[src/rtl/framebuffer_arbiter_pkg.sv]
// Shared definitions for the double-buffered framebuffer arbiter.
//   FB_ADDR_WIDTH / FB_DATA_WIDTH : default pixel address / pixel width
//   ST_IDLE / ST_PENDING / ST_SWAP : swap FSM state encoding
//   grant_e                        : owner of the RAM port in a given cycle
package framebuffer_arbiter_pkg;

  localparam int FB_ADDR_WIDTH = 10;  // {row[3:0], column[5:0]}
  localparam int FB_DATA_WIDTH = 18;  // R/G/B, 6 bits each

  localparam logic [1:0] ST_IDLE    = 2'd0;
  localparam logic [1:0] ST_PENDING = 2'd1;
  localparam logic [1:0] ST_SWAP    = 2'd2;

  typedef enum logic [1:0] {
    GRANT_IDLE = 2'd0,
    GRANT_SCAN = 2'd1,
    GRANT_HOST = 2'd2
  } grant_e;

endpackage

[src/rtl/framebuffer_arbiter.sv]
// Double-buffered framebuffer arbiter for a single-port external RAM.
// The scan side reads the display bank with absolute priority; the host
// writes into the back bank when the scan side is silent and no swap is in
// progress. A swap request is parked until the next frame boundary so the
// scanned image never tears.
//
// Ports:
//   clk_in, reset                 : clock, synchronous active-high reset
//   scan_req/scan_addr            : one pixel read per request cycle
//   scan_valid/scan_data          : read result, exactly one cycle later
//   host_wr_valid/addr/data/ready : back-bank write handshake
//   swap_req, frame_start         : swap request, frame boundary pulse
//   swap_done, display_bank       : swap completion pulse, scanned bank
//   ram_addr/we/wdata, ram_rdata  : external RAM port (1-cycle read latency)
module framebuffer_arbiter
  import framebuffer_arbiter_pkg::*;
#(
  parameter int ADDR_WIDTH = FB_ADDR_WIDTH,
  parameter int DATA_WIDTH = FB_DATA_WIDTH
) (
  input  logic                  clk_in,
  input  logic                  reset,
  input  logic                  scan_req,
  input  logic [ADDR_WIDTH-1:0] scan_addr,
  output logic                  scan_valid,
  output logic [DATA_WIDTH-1:0] scan_data,
  input  logic                  host_wr_valid,
  input  logic [ADDR_WIDTH-1:0] host_wr_addr,
  input  logic [DATA_WIDTH-1:0] host_wr_data,
  output logic                  host_wr_ready,
  input  logic                  swap_req,
  input  logic                  frame_start,
  output logic                  swap_done,
  output logic                  display_bank,
  output logic [ADDR_WIDTH:0]   ram_addr,
  output logic                  ram_we,
  output logic [DATA_WIDTH-1:0] ram_wdata,
  input  logic [DATA_WIDTH-1:0] ram_rdata
);

  logic [1:0]          state_reg, state_next;
  logic                display_bank_reg;
  logic                swap_done_reg;
  logic                scan_valid_reg;
  logic [ADDR_WIDTH:0] last_addr_reg;
  grant_e              grant;

  // Host may only write while no swap is queued or executing, so the back
  // bank contents are frozen from swap_req until the toggle.
  assign host_wr_ready = !reset && !scan_req && (state_reg == ST_IDLE);

  always_comb begin
    grant = GRANT_IDLE;
    if (reset) begin
      grant = GRANT_IDLE;
    end else if (scan_req) begin
      grant = GRANT_SCAN;
    end else if (host_wr_valid && host_wr_ready) begin
      grant = GRANT_HOST;
    end
  end

  // The scan read uses the bank register as it stands in the request cycle;
  // a toggle in the same cycle only lands at the clock edge.
  always_comb begin
    ram_addr = last_addr_reg;
    ram_we   = 1'b0;
    case (grant)
      GRANT_SCAN: ram_addr = {display_bank_reg, scan_addr};
      GRANT_HOST: begin
        ram_addr = {~display_bank_reg, host_wr_addr};
        ram_we   = 1'b1;
      end
      default: ram_addr = reset ? '0 : last_addr_reg;
    endcase
  end

  assign ram_wdata = host_wr_data;

  // Swap FSM. A frame_start that coincides with swap_req is deliberately not
  // honoured: the swap must wait for a full frame boundary after the request.
  always_comb begin
    state_next = state_reg;
    case (state_reg)
      ST_IDLE:    if (swap_req) state_next = ST_PENDING;
      ST_PENDING: if (frame_start) state_next = ST_SWAP;
      ST_SWAP:    state_next = ST_IDLE;
      default:    state_next = ST_IDLE;
    endcase
  end

  always_ff @(posedge clk_in) begin
    if (reset) begin
      state_reg        <= ST_IDLE;
      display_bank_reg <= 1'b0;
      swap_done_reg    <= 1'b0;
      scan_valid_reg   <= 1'b0;
      last_addr_reg    <= '0;
    end else begin
      state_reg      <= state_next;
      last_addr_reg  <= ram_addr;
      scan_valid_reg <= scan_req;
      swap_done_reg  <= (state_reg == ST_SWAP);
      if (state_reg == ST_SWAP) begin
        display_bank_reg <= ~display_bank_reg;
      end
    end
  end

  assign scan_valid   = scan_valid_reg;
  assign scan_data    = ram_rdata;  // RAM already registers the read
  assign swap_done    = swap_done_reg;
  assign display_bank = display_bank_reg;

endmodule
[config.mk]
export PLATFORM = ihp-sg13g2
export DESIGN_NAME = framebuffer_arbiter
export DESIGN_NICKNAME = d
export VERILOG_FILES = /design/src/rtl/framebuffer_arbiter_pkg.sv /design/src/rtl/framebuffer_arbiter.sv
export SDC_FILE = /design/constraint.sdc
export NUM_CORES = 1
export LEC_CHECK = 0
export ABC_AREA = 1
export BUFFER_PORTS_ARGS = -buffer_cell sg13g2_buf_2
export CAP_MARGIN = 20
export CORE_MARGIN = 20
export CORE_UTILIZATION = 35
export CTS_BUF_LIST = sg13g2_buf_8
export DETAILED_ROUTE_END_ITERATION = 16
export HOLD_SLACK_MARGIN = 0.15
export PLACE_DENSITY_LB_ADDON = 0.08
export SYNTH_ARGS = -nofsm -noshare
export SYNTH_HDL_FRONTEND = slang
export SYNTH_SLANG_ARGS = --single-unit
[constraint.sdc]
create_clock -name clk_in -period 1.15 [get_ports clk_in]
set_input_delay 0.115 -clock clk_in [delete_from_list [all_inputs] [get_ports clk_in]]
set_output_delay 0.115 -clock clk_in [all_outputs]
set_load 0.005 [all_outputs]
# Word level (Yosys, flattened, before mapping)
# Index checks and enable logic that the tools add are counted.
# totals
register_bits	16
in_bits	62
output_inout_bits	52
word_cells	28
# classes
eq_ne	6
muxes	9
bitwise	1
reduce_logical	7
# ops
operator	count
case mux 11 bit (2 select lines)	1
2-to-1 mux 11 bit	1
2-to-1 mux 2 bit	5
== test 2 x 1 -> 1 bit (second input constant)	2
== test 2 bit (second input constant)	2
inequality test 2 bit (second input constant)	2
case mux 2 bit (2 select lines)	1
logical AND 1 bit	3
logical NOT 1 bit	2
logical NOT 2 bit	1
AND reduction 2 bit	1
2-to-1 mux 1 bit	1
inverter 1 bit	1

# Depth between registers and ports, before layout
# Gate-level depths: netlist of run 1.
# logic_depth
depth_word	9
ltp_mapped	6
ltp_nobuf	5

# Least setup slack after synthesis of run 1
# Ideal clock, no wire load.
# synth_timing
path_kind	register to output
startpoint	register state_reg[1]
endpoint	output ram_addr[0]
arrival_ns	0.615
required_ns	1.035
slack_ns	0.420
path_stages_with_launch	6
cell_sequence	dfrbpq_1 > nor2_2 > a21oi_2 > buf_8 > nand2_2 > nand3_1
# synth_via
elab_chain_cells	8
word_cells_on_any_way	9
# synth_rtl
element	line	source
from (decl)	framebuffer_arbiter.sv:41	logic [1:0] state_reg, state_next;
from (signal assigned)	framebuffer_arbiter.sv:100	state_reg <= state_next;
logical NOT 2 bit *	framebuffer_arbiter.sv:50	assign host_wr_ready = !reset && !scan_req && (state_reg == ST_IDLE);
logical AND 1 bit *	framebuffer_arbiter.sv:50	
logical AND 1 bit *	framebuffer_arbiter.sv:58	end else if (host_wr_valid && host_wr_ready) begin
2-to-1 mux 2 bit *	framebuffer_arbiter.sv:58	
2-to-1 mux 2 bit *	framebuffer_arbiter.sv:56	end else if (scan_req) begin
2-to-1 mux 2 bit *	framebuffer_arbiter.sv:54	if (reset) begin
== test 2 bit or == test 2 x 1 -> 1 bit (tied branches)	framebuffer_arbiter.sv:68	case (grant)
case mux 11 bit (2 select lines) *	framebuffer_arbiter.sv:68	
to (decl)	framebuffer_arbiter.sv:35	output logic [ADDR_WIDTH:0] ram_addr,
# Mark *: on every way between the ends. The rest lies on a longest branch, timed or not.

# Final worst setup path of run 1
# layout_timing
startpoint	register state_reg[1]
endpoint	output ram_addr[6]
# Same word-level chain as after synthesis.

==> results_dict.tcl, run 1 <==
set metrics [dict create \
    post_synth.cell_area_avg_um2 13.6 \
    hold_viol 0 \
    placementRows 18 \
    cts.sinks 16 \
    syn_to_final_growth_pct 21.4 \
    core_area_mm2 0.00490 \
    drv_fanout 0 \
    finalCritPeriodShare_pct 91.2 \
    routedWlPerCell_um 23.1 \
    cts_root_buf "buf_8" \
    power.switching_mw 0.237 \
    power_density_mw_per_mm2 642 \
    status "finished clean" \
    dr.pass1.iters 3 \
    antenna_found_initial 0 \
    setup_tns_ns 0 \
    worst_clock_skew_ns 0.000509 \
    drv_cap 0 \
    maxSlewViolCount 0 \
    synth-seq-cells 16 \
    sequentialPowerShare_pct 56.3 \
    die_area_mm2 0.0126 \
    internal-power_mw 1.20 \
    p_comb_share_pct 11.0 \
    clk_latency_ns 0.14 \
    antenna_cells 0 \
    yosysSeqAreaShare_pct 42.6 \
    cp_cell_sequence "nor2_2, buf_8, buf_2, nand4_1, nand3_1, buf_2" \
    gp_congestion 0.503 \
    cts_buffer_depth 2 \
    hp-class "in -> reg" \
    cts_tree "done" \
    grt_pass1_vias 956 \
    cp-start-kind "register" \
    power_frac_clock_pct 32.6 \
    fillers 324 \
    worstMarginPinSlew_ns 0.175 \
    finalNetCount 233 \
    dieHeight_um 112 \
    vias_per_cell 5.30 \
    critPathCaptureType "primary output" \
    setup_violations 0 \
    ant_nets 0 \
    synthCells 135 \
    numCtsBuffers 5 \
    largest_reg_flops 11 \
    io-pin-count 114 \
    rsz0062_at_grt "false" \
    taps 0 \
    crit_top_cell "buf_2" \
    cp.arrival_ns 0.93 \
    slowest_delay_ns 0.20 \
    clk_pin_slew_ns 0.02 \
    portBuffers 41 \
    final_common_cell "buf_2" \
    grt_max_degree 9 \
    hpwl_um 3220 \
    slew_headroom_pct 93.0 \
    syn-cell-area_mm2 0.00184 \
    swShare_pct 16.5 \
    drive_gt1_share_pct 39.1 \
    final_cell_mix "buf_2, nand3_1, tiehi" \
    crit_type "reg -> out" \
    routed-via-count 895 \
    grt_pass1_wl_um 5900 \
    cp.required_ns 1.03 \
    die_w_um 112 \
    drt_iter0_drc 43 \
    cp_max_fo 6 \
    routed_wl_um 3910 \
    crit_buf_inv 3 \
    initial_core_util_pct 37.5 \
    remaining_drc_errors 0 \
    grt-ovfl-total 0 \
    ir_drop_v 0.00483 \
    whs_ns 0.162 \
    fin_crit_ns 1.05 \
    grt.total_usage_pct 4.50 \
    yosys_warnings 1 \
    ys_types 21 \
    htreeDepth 2 \
    fmax_mhz 954 \
    slowest_stage "dfrbpq_2" \
    leakagePower_nw 177 \
    path_delay_family "simple AND/OR/NAND/NOR gates" \
]
-- metal layers --
layer | part of all wire (%) | vias to the layer above | wire [µm] | track usage (%)
Metal1 | - | 481 | - | -
Metal2 | 55 | 384 | 2140 | 11.0
Metal3 | 42 | 30 | 1660 | 6.90
Metal4 | 2.7 | 0 | 105 | 0.735
Metal5 | 0 | - | 0 | 0
-- layout make-up --
cell class	count	area [µm²]	area share (%)
tie	16	116	5.20
sequential	16	786	35.2
clock buffer	5	118	5.28
multi-input combinational	70	651	29.2
inverter	7	39.9	1.79
timing repair buffer	55	521	23.3
-- path summary, 6_finish.rpt --
| check | slack, ns | end | depth (start not counted) | start |
|---|---|---|---|---|
| worst max register to register | 0.32 | last_addr_reg[6]$_SDFF_PP0_ | 5 | state_reg[1]$_SDFFE_PP0P_ |
| worst min-delay path | 0.16 | state_reg[0]$_SDFFE_PP0P_ | 2 | reset |
| worst max-delay path | 0.10 | ram_addr[6] | 6 | state_reg[1]$_SDFFE_PP0P_ |
| worst min register to register | 0.29 | state_reg[1]$_SDFFE_PP0P_ | 1 | state_reg[1]$_SDFFE_PP0P_ |
-- cell usage after synthesis --
| cell | count | share of area, % |
|---|---|---|
| buf_8 | 3 | 3.9 |
| nand2_2 | 10 | 5.9 |
| nand3_1 | 21 | 10 |
| buf_2 | 1 | 0.49 |
| a21oi_2 | 1 | 0.79 |
| tiehi | 1 | 0.39 |
| nor4_1 | 1 | 0.59 |
| inv_1 | 6 | 1.8 |
| buf_1 | 36 | 14 |
| nand2_1 | 15 | 5.9 |
| dfrbpq_1 | 16 | 43 |
| a21oi_1 | 1 | 0.49 |
| a22oi_1 | 1 | 0.59 |
| nor2_2 | 2 | 1.2 |
| nor2_1 | 3 | 1.2 |
| buf_4 | 1 | 0.79 |
| nand4_1 | 10 | 5.9 |
| and2_1 | 1 | 0.49 |
| nor3_1 | 3 | 1.5 |
| inv_2 | 1 | 0.39 |
| o21ai_1 | 1 | 0.49 |
-- metrics by stage --
stage	total power, mW	cell area (µm²)	setup WS, ns	std cells	utilization [%]
after floorplan	0.919	1950	0.420	150	-
final	1.43	2230	0.102	169	45.6
after global placement	0.957	2040	0.194	158	41.7
after detailed placement	0.960	2040	0.132	158	41.7
after global routing	1.49	2230	0.0220	169	45.6
after CTS	1.44	2190	0.0305	165	44.7
-- repair_timing --
action                                 CTS  global route
endpoints found under the hold margin    1             0
gates cloned                             0             0
setup endpoints to repair                4             4
setup buffers                            1             4
pin swaps                                1             4
hold buffers                             1             0
gates resized for setup                  1             2
-- worst register-to-register path, stage delays in order, from the launching register on --
cell      delay (ns)
dfrbpq_2        0.20
nor2_2          0.09
buf_8           0.09
buf_2           0.10
nand4_1         0.16
nand3_1         0.07
-- logic make-up after synthesis --
family	share of synthesized area [%]
other	0.395
DFF	42.6
buffers and inverters	21.5
and+or+nand+nor	33.1
AOI/OAI and AO/OA	2.37
-- power groups by stage --
stage          clock network [mW]  registers [mW]  logic [mW]
2_1_floorplan                   0           0.811       0.108
3_3_place_gp                    0           0.812       0.145
3_5_place_dp                    0           0.813       0.147
4_1_cts                     0.484           0.808       0.152
5_1_grt                     0.501           0.809       0.177
6_report                    0.468           0.808       0.158
(Power assumes the default switching activity.)
==> run 2: changes to the inputs <==
--- a/config.mk
+++ b/config.mk
@@ -6,6 +6,7 @@
 export NUM_CORES = 1
 export LEC_CHECK = 0
 export ABC_AREA = 1
+export ABC_CLOCK_PERIOD_IN_PS = 1150
 export BUFFER_PORTS_ARGS = -buffer_cell sg13g2_buf_2
 export CAP_MARGIN = 20
 export CORE_MARGIN = 20
@@ -13,7 +14,7 @@
 export CTS_BUF_LIST = sg13g2_buf_8
 export DETAILED_ROUTE_END_ITERATION = 16
 export HOLD_SLACK_MARGIN = 0.15
-export PLACE_DENSITY_LB_ADDON = 0.08
+export PLACE_DENSITY = 0.83
 export SYNTH_ARGS = -nofsm -noshare
 export SYNTH_HDL_FRONTEND = slang
 export SYNTH_SLANG_ARGS = --single-unit
==> run 2 against run 1 <==
Final cell count down 2.4%. Clock power down 1%. Wire length down 6.5%. Sequential power about the same. Critical endpoint is now ram_addr[1].
==> results_dict.tcl, run 2 (synthesis gave the netlist of run 1 again) <==
set metrics [dict create \
    fmax_mhz 968 \
    io-pin-count 114 \
    final_common_cell "buf_2" \
    htreeDepth 2 \
    grt_pass1_vias 855 \
    cp.required_ns 1.03 \
    slowest_stage "dfrbpq_1" \
    taps 0 \
    leakagePower_nw 178 \
    detailedPlace.worstSlack_ns 0.176 \
    fin_crit_ns 1.03 \
    drt_iter0_drc 49 \
    hpwl_um 3020 \
    die_w_um 112 \
    r2r_slack_ns 0.34 \
    cts_tree "done" \
    clk_latency_ns 0.14 \
    dieHeight_um 112 \
    drv_cap 0 \
    finalCritPeriodShare_pct 89.9 \
    cts_root_buf "buf_8" \
    ir_drop_v 0.00364 \
    placementRows 18 \
    cp_cell_sequence "nor2_2, buf_2, nand4_1, nand3_1, buf_2" \
    routedWlPerCell_um 22.1 \
    grt_pass1_wl_um 5490 \
    core_area_mm2 0.00490 \
    largest_reg_flops 11 \
    worst_hold_path.endpoint "state_reg[0]$_SDFFE_PP0P_" \
    portBuffers 41 \
    r2r_end "last_addr_reg[6]$_SDFF_PP0_" \
    antenna_cells 0 \
    worstMarginPinSlew_ns 0.187 \
    finalNetCount 229 \
    routed_wl_um 3650 \
    cp_max_fo 6 \
    min_from "reset" \
    status "finished clean" \
    routed-via-count 835 \
    fin_ws_ns 0.116 \
    grt.total_usage_pct 4.15 \
    grt_max_degree 9 \
    cts.sinks 16 \
    final_cell_mix "buf_2, nand3_1, dfrbpq_1, tiehi, nand2_1" \
    remaining_drc_errors 0 \
    cp-start-kind "register" \
    vias_per_cell 5.06 \
    clk_pin_slew_ns 0.02 \
    crit_type "reg -> out" \
    slew_headroom_pct 92.5 \
    ant_nets 0 \
    critPathCaptureType "primary output" \
    rsz0062_at_grt "false" \
    antenna_found_initial 0 \
    worst_clock_skew_ns 0.000511 \
    syn_to_final_growth_pct 19.1 \
    drive_gt1_share_pct 38.2 \
    maxSlewViolCount 0 \
    cts_buffer_depth 2 \
    post-route-util_pct 44.7 \
    min_path_cells 2 \
    r2r_cells 4 \
    p_total_mw 1.42 \
    gp_congestion 0.491 \
    hold_viol 0 \
    drv_fanout 0 \
    setup_tns_ns 0 \
    power_density_mw_per_mm2 648 \
    initial_core_util_pct 37.5 \
    dr.pass1.iters 4 \
    hp-class "in -> reg" \
    cp.arrival_ns 0.92 \
    numCtsBuffers 5 \
    slowest_delay_ns 0.21 \
    whs_ns 0.160 \
    r2r_start "state_reg[0]$_SDFFE_PP0P_" \
    die_area_mm2 0.0126 \
    setup_violations 0 \
    crit_top_cell "buf_2" \
    grt-ovfl-total 0 \
]
-- run 2: worst max-delay path by stage --
stage                                   start          end  slack [ns]  depth (start not counted)
finish              state_reg[0]$_SDFFE_PP0P_  ram_addr[1]        0.12                          5
global route        state_reg[1]$_SDFFE_PP0P_  ram_addr[5]        0.01                          5
CTS                 state_reg[1]$_SDFFE_PP0P_  ram_addr[1]        0.03                          5
detailed placement                      reset  ram_addr[7]        0.18                          8
global placement                        reset  ram_addr[6]        0.20                          6
floorplan           state_reg[1]$_SDFFE_PP0P_  ram_addr[0]        0.42                          5
-- run 2: through the flow --
| step | instances | cell area (µm²) |
|---|---|---|
| 2_1_floorplan | 150 | 1950 |
| 3_3_place_gp | 157 | 2030 |
| 3_5_place_dp | 157 | 2030 |
| 4_1_cts | 163 | 2160 |
| 5_1_grt | 165 | 2190 |
| 6_report | 165 | 2190 |
-- run 2: final cells by class --
class | instances | area, µm²
Timing Repair Buffer | 51 | 479
Clock buffer | 5 | 118
Multi-Input combinational cell | 70 | 651
Inverter | 7 | 39.9
Tie cell | 16 | 116
Sequential cell | 16 | 784
Fill cell | 327 | 2710
-- run 2: critical path, delay by kind of cell (launching register included) --
kind	cells	cell delay, ns
and+or+nand+nor	3	0.35
buffers and inverters	2	0.23
DFF	1	0.21
-- run 2: what timing repair did --
| action | CTS | global route |
|---|---|---|
| hold buffers | 1 | 0 |
| gates resized for setup | 0 | 1 |
| endpoints found under the hold margin | 1 | 0 |
| endpoints found under the setup margin | 0 | 8 |
| setup buffers | 0 | 2 |
-- run 2: power by group --
| part | internal (mW) | switching [mW] |
|---|---|---|
| Sequential | 0.797 | 0.0114 |
| Clock | 0.319 | 0.144 |
| Combinational | 0.0725 | 0.0739 |
-- run 2: per-layer routing --
layer	vias to the layer above	wire (µm)	GRT usage [%]
Metal5	-	0	0
Metal4	0	39	0.271
Metal3	20	1420	5.54
Metal2	345	2200	11.6
Metal1	470	-	-
==> run 3: changes to the inputs <==
--- a/config.mk
+++ b/config.mk
@@ -6,13 +6,14 @@
 export NUM_CORES = 1
 export LEC_CHECK = 0
 export ABC_AREA = 1
-export ABC_CLOCK_PERIOD_IN_PS = 1150
+export ABC_CLOCK_PERIOD_IN_PS = 1100
 export BUFFER_PORTS_ARGS = -buffer_cell sg13g2_buf_2
 export CAP_MARGIN = 20
 export CORE_MARGIN = 20
 export CORE_UTILIZATION = 35
 export CTS_BUF_LIST = sg13g2_buf_8
 export DETAILED_ROUTE_END_ITERATION = 16
+export GPL_TIMING_DRIVEN = 0
 export HOLD_SLACK_MARGIN = 0.15
 export PLACE_DENSITY = 0.83
 export SYNTH_ARGS = -nofsm -noshare
==> constraint.sdc (replaced) <==
create_clock -name clk_in -period 1.1 [get_ports clk_in]
set_input_delay 0.11 -clock clk_in [delete_from_list [all_inputs] [get_ports clk_in]]
set_output_delay 0.11 -clock clk_in [all_outputs]
set_load 0.005 [all_outputs]
==> run 3 against run 2 <==
Total power grew 14%. Via count grew 45%. First-iteration DRC count grew 43%. Final cell count grew 57%. Sequential power grew 4.6%. Sequential share of layout area shrank 10 points. Largest cell class is now buffers. Flip-flop and latch count is the same. Critical endpoint is now state_reg[1]$_SDFFE_PP0P_.
==> results_dict.tcl, run 3 (synthesis gave the netlist of run 1 again) <==
set metrics [dict create \
    status "finished clean" \
    setup_violations 0 \
    crit_type "reg -> reg" \
    hp-class "in -> reg" \
    leakagePower_nw 143 \
    cp.required_ns 1.10 \
    cts_buffer_depth 2 \
    gp_congestion 0.621 \
    fin_crit_ns 1.09 \
    grt_pass1_wl_um 8190 \
    worst_hold_path.endpoint "state_reg[1]$_SDFFE_PP0P_" \
    antenna_cells 0 \
    maxSlewViolCount 0 \
    grt_pass1_vias 1173 \
    ir_drop_v 0.00437 \
    finalCritPeriodShare_pct 99.4 \
    detailedPlace.worstSlack_ns -0.0108 \
    dieHeight_um 112 \
    grt.total_usage_pct 6.36 \
    fillers 250 \
    io-pin-count 114 \
    portBuffers 77 \
    power_density_mw_per_mm2 530 \
    final_cell_mix "buf_2, buf_1, nand3_1" \
    syn_to_final_growth_pct 66.5 \
    slew_headroom_pct 92.8 \
    vias_per_cell 4.69 \
    remaining_drc_errors 0 \
    hpwl_um 5170 \
    r2r_start "state_reg[1]$_SDFFE_PP0P_" \
    cts_tree "done" \
    core_area_mm2 0.00490 \
    routed-via-count 1214 \
    dr.pass1.iters 4 \
    critPathCaptureType "register" \
    dpl-instance-area_mm2 0.00268 \
    initial_core_util_pct 37.5 \
    cp_max_fo 4 \
    cp.arrival_ns 1.09 \
    whs_ns 0.172 \
    antenna_found_initial 0 \
    largest_reg_flops 11 \
    ant_nets 0 \
    grt_max_degree 9 \
    worst_clock_skew_ns 0.00215 \
    drv_fanout 0 \
    r2r_slack_ns 0.007 \
    finalNetCount 323 \
    layout.cells.non_filler 259 \
    post-route-cell-area_mm2 0.00306 \
    placementRows 18 \
    hold_viol 0 \
    rsz0062_at_grt "true" \
    clk_pin_slew_ns 0.02 \
    die_w_um 112 \
    worstMarginPinSlew_ns 0.180 \
    numCtsBuffers 5 \
    final_common_cell "buf_2" \
    fin_ws_ns 0.00697 \
    dp.cells 232 \
    drt_iter0_drc 70 \
    cts_root_buf "buf_8" \
    clk_latency_ns 0.14 \
    min_path_cells 3 \
    cts.sinks 16 \
    routedWlPerCell_um 24.5 \
    r2r_end "state_reg[1]$_SDFFE_PP0P_" \
    cp-start-kind "register" \
    routed_wl_um 6350 \
    drv_cap 0 \
    drive_gt1_share_pct 41.7 \
    taps 0 \
    min_from "frame_start" \
    r2r_cells 10 \
    die_area_mm2 0.0126 \
    fmax_mhz 915 \
    htreeDepth 2 \
    grt-ovfl-total 0 \
]
[run 3: where the power goes]
group	switching (mW)	total, mW	internal, mW
clock	0.157	0.490	0.333
combinational	0.124	0.287	0.162
sequential	0.0114	0.846	0.835
total	0.292	1.62	1.33
[run 3: repair_timing]
item | in CTS | in global routing
gates resized for setup | 5 | 7
setup buffers | 2 | 17
endpoints found under the hold margin | 2 | 0
pin swaps | 3 | 7
setup endpoints to repair | 9 | 9
cloned | 0 | 0
hold buffers | 3 | 0
[run 3: critical path, stage by stage (launching register included)]
cell	delay, ns
dfrbpq_2	0.19
buf_1	0.07
buf_1	0.06
buf_1	0.06
buf_1	0.06
buf_1	0.07
buf_1	0.07
buf_1	0.07
buf_1	0.07
buf_1	0.08
nor4_2	0.14
[run 3: how the worst max path moves through the flow]
stage,start,to,slack [ns],depth (start not counted)
floorplan,state_reg[1]$_SDFFE_PP0P_,ram_addr[0],0.38,5
global placement,state_reg[1]$_SDFFE_PP0P_,ram_addr[5],0.21,5
detailed placement,reset,ram_addr[5],-0.01,9
CTS,state_reg[0]$_SDFFE_PP0P_,ram_addr[5],0.006,6
global route,state_reg[1]$_SDFFE_PP0P_,state_reg[1]$_SDFFE_PP0P_,-0.05,10
finish,state_reg[1]$_SDFFE_PP0P_,state_reg[1]$_SDFFE_PP0P_,0.007,10
[run 3: area by class of cell]
class | instances | area (µm²) | share of cell area (%)
flip-flops and latches | 16 | 787 | 25.7
multi-input cells | 70 | 666 | 21.8
clock buffers | 5 | 118 | 3.85
tie cells | 16 | 116 | 3.79
plain buffers | 41 | 356 | 11.6
inverters | 7 | 39.9 | 1.30
repair buffers | 104 | 978 | 32.0
[run 3: metal layers]
metal | vias up | GRT usage, % | wire length (µm)
Metal1 | 662 | - | -
Metal2 | 534 | 16.1 | 3450
Metal3 | 18 | 10.2 | 2790
Metal4 | 0 | 0 | 112
Metal5 | - | 0 | 0
[run 3: through the flow]
stage | total power [mW] | utilization, % | setup TNS (ns)
2_1_floorplan | 0.961 | - | 0
3_3_place_gp | 1.09 | 54.0 | 0
3_5_place_dp | 1.10 | 54.7 | -0.0334
4_1_cts | 1.60 | 58.8 | 0
5_1_grt | 1.69 | 62.5 | -0.163
6_report | 1.62 | 62.5 | 0
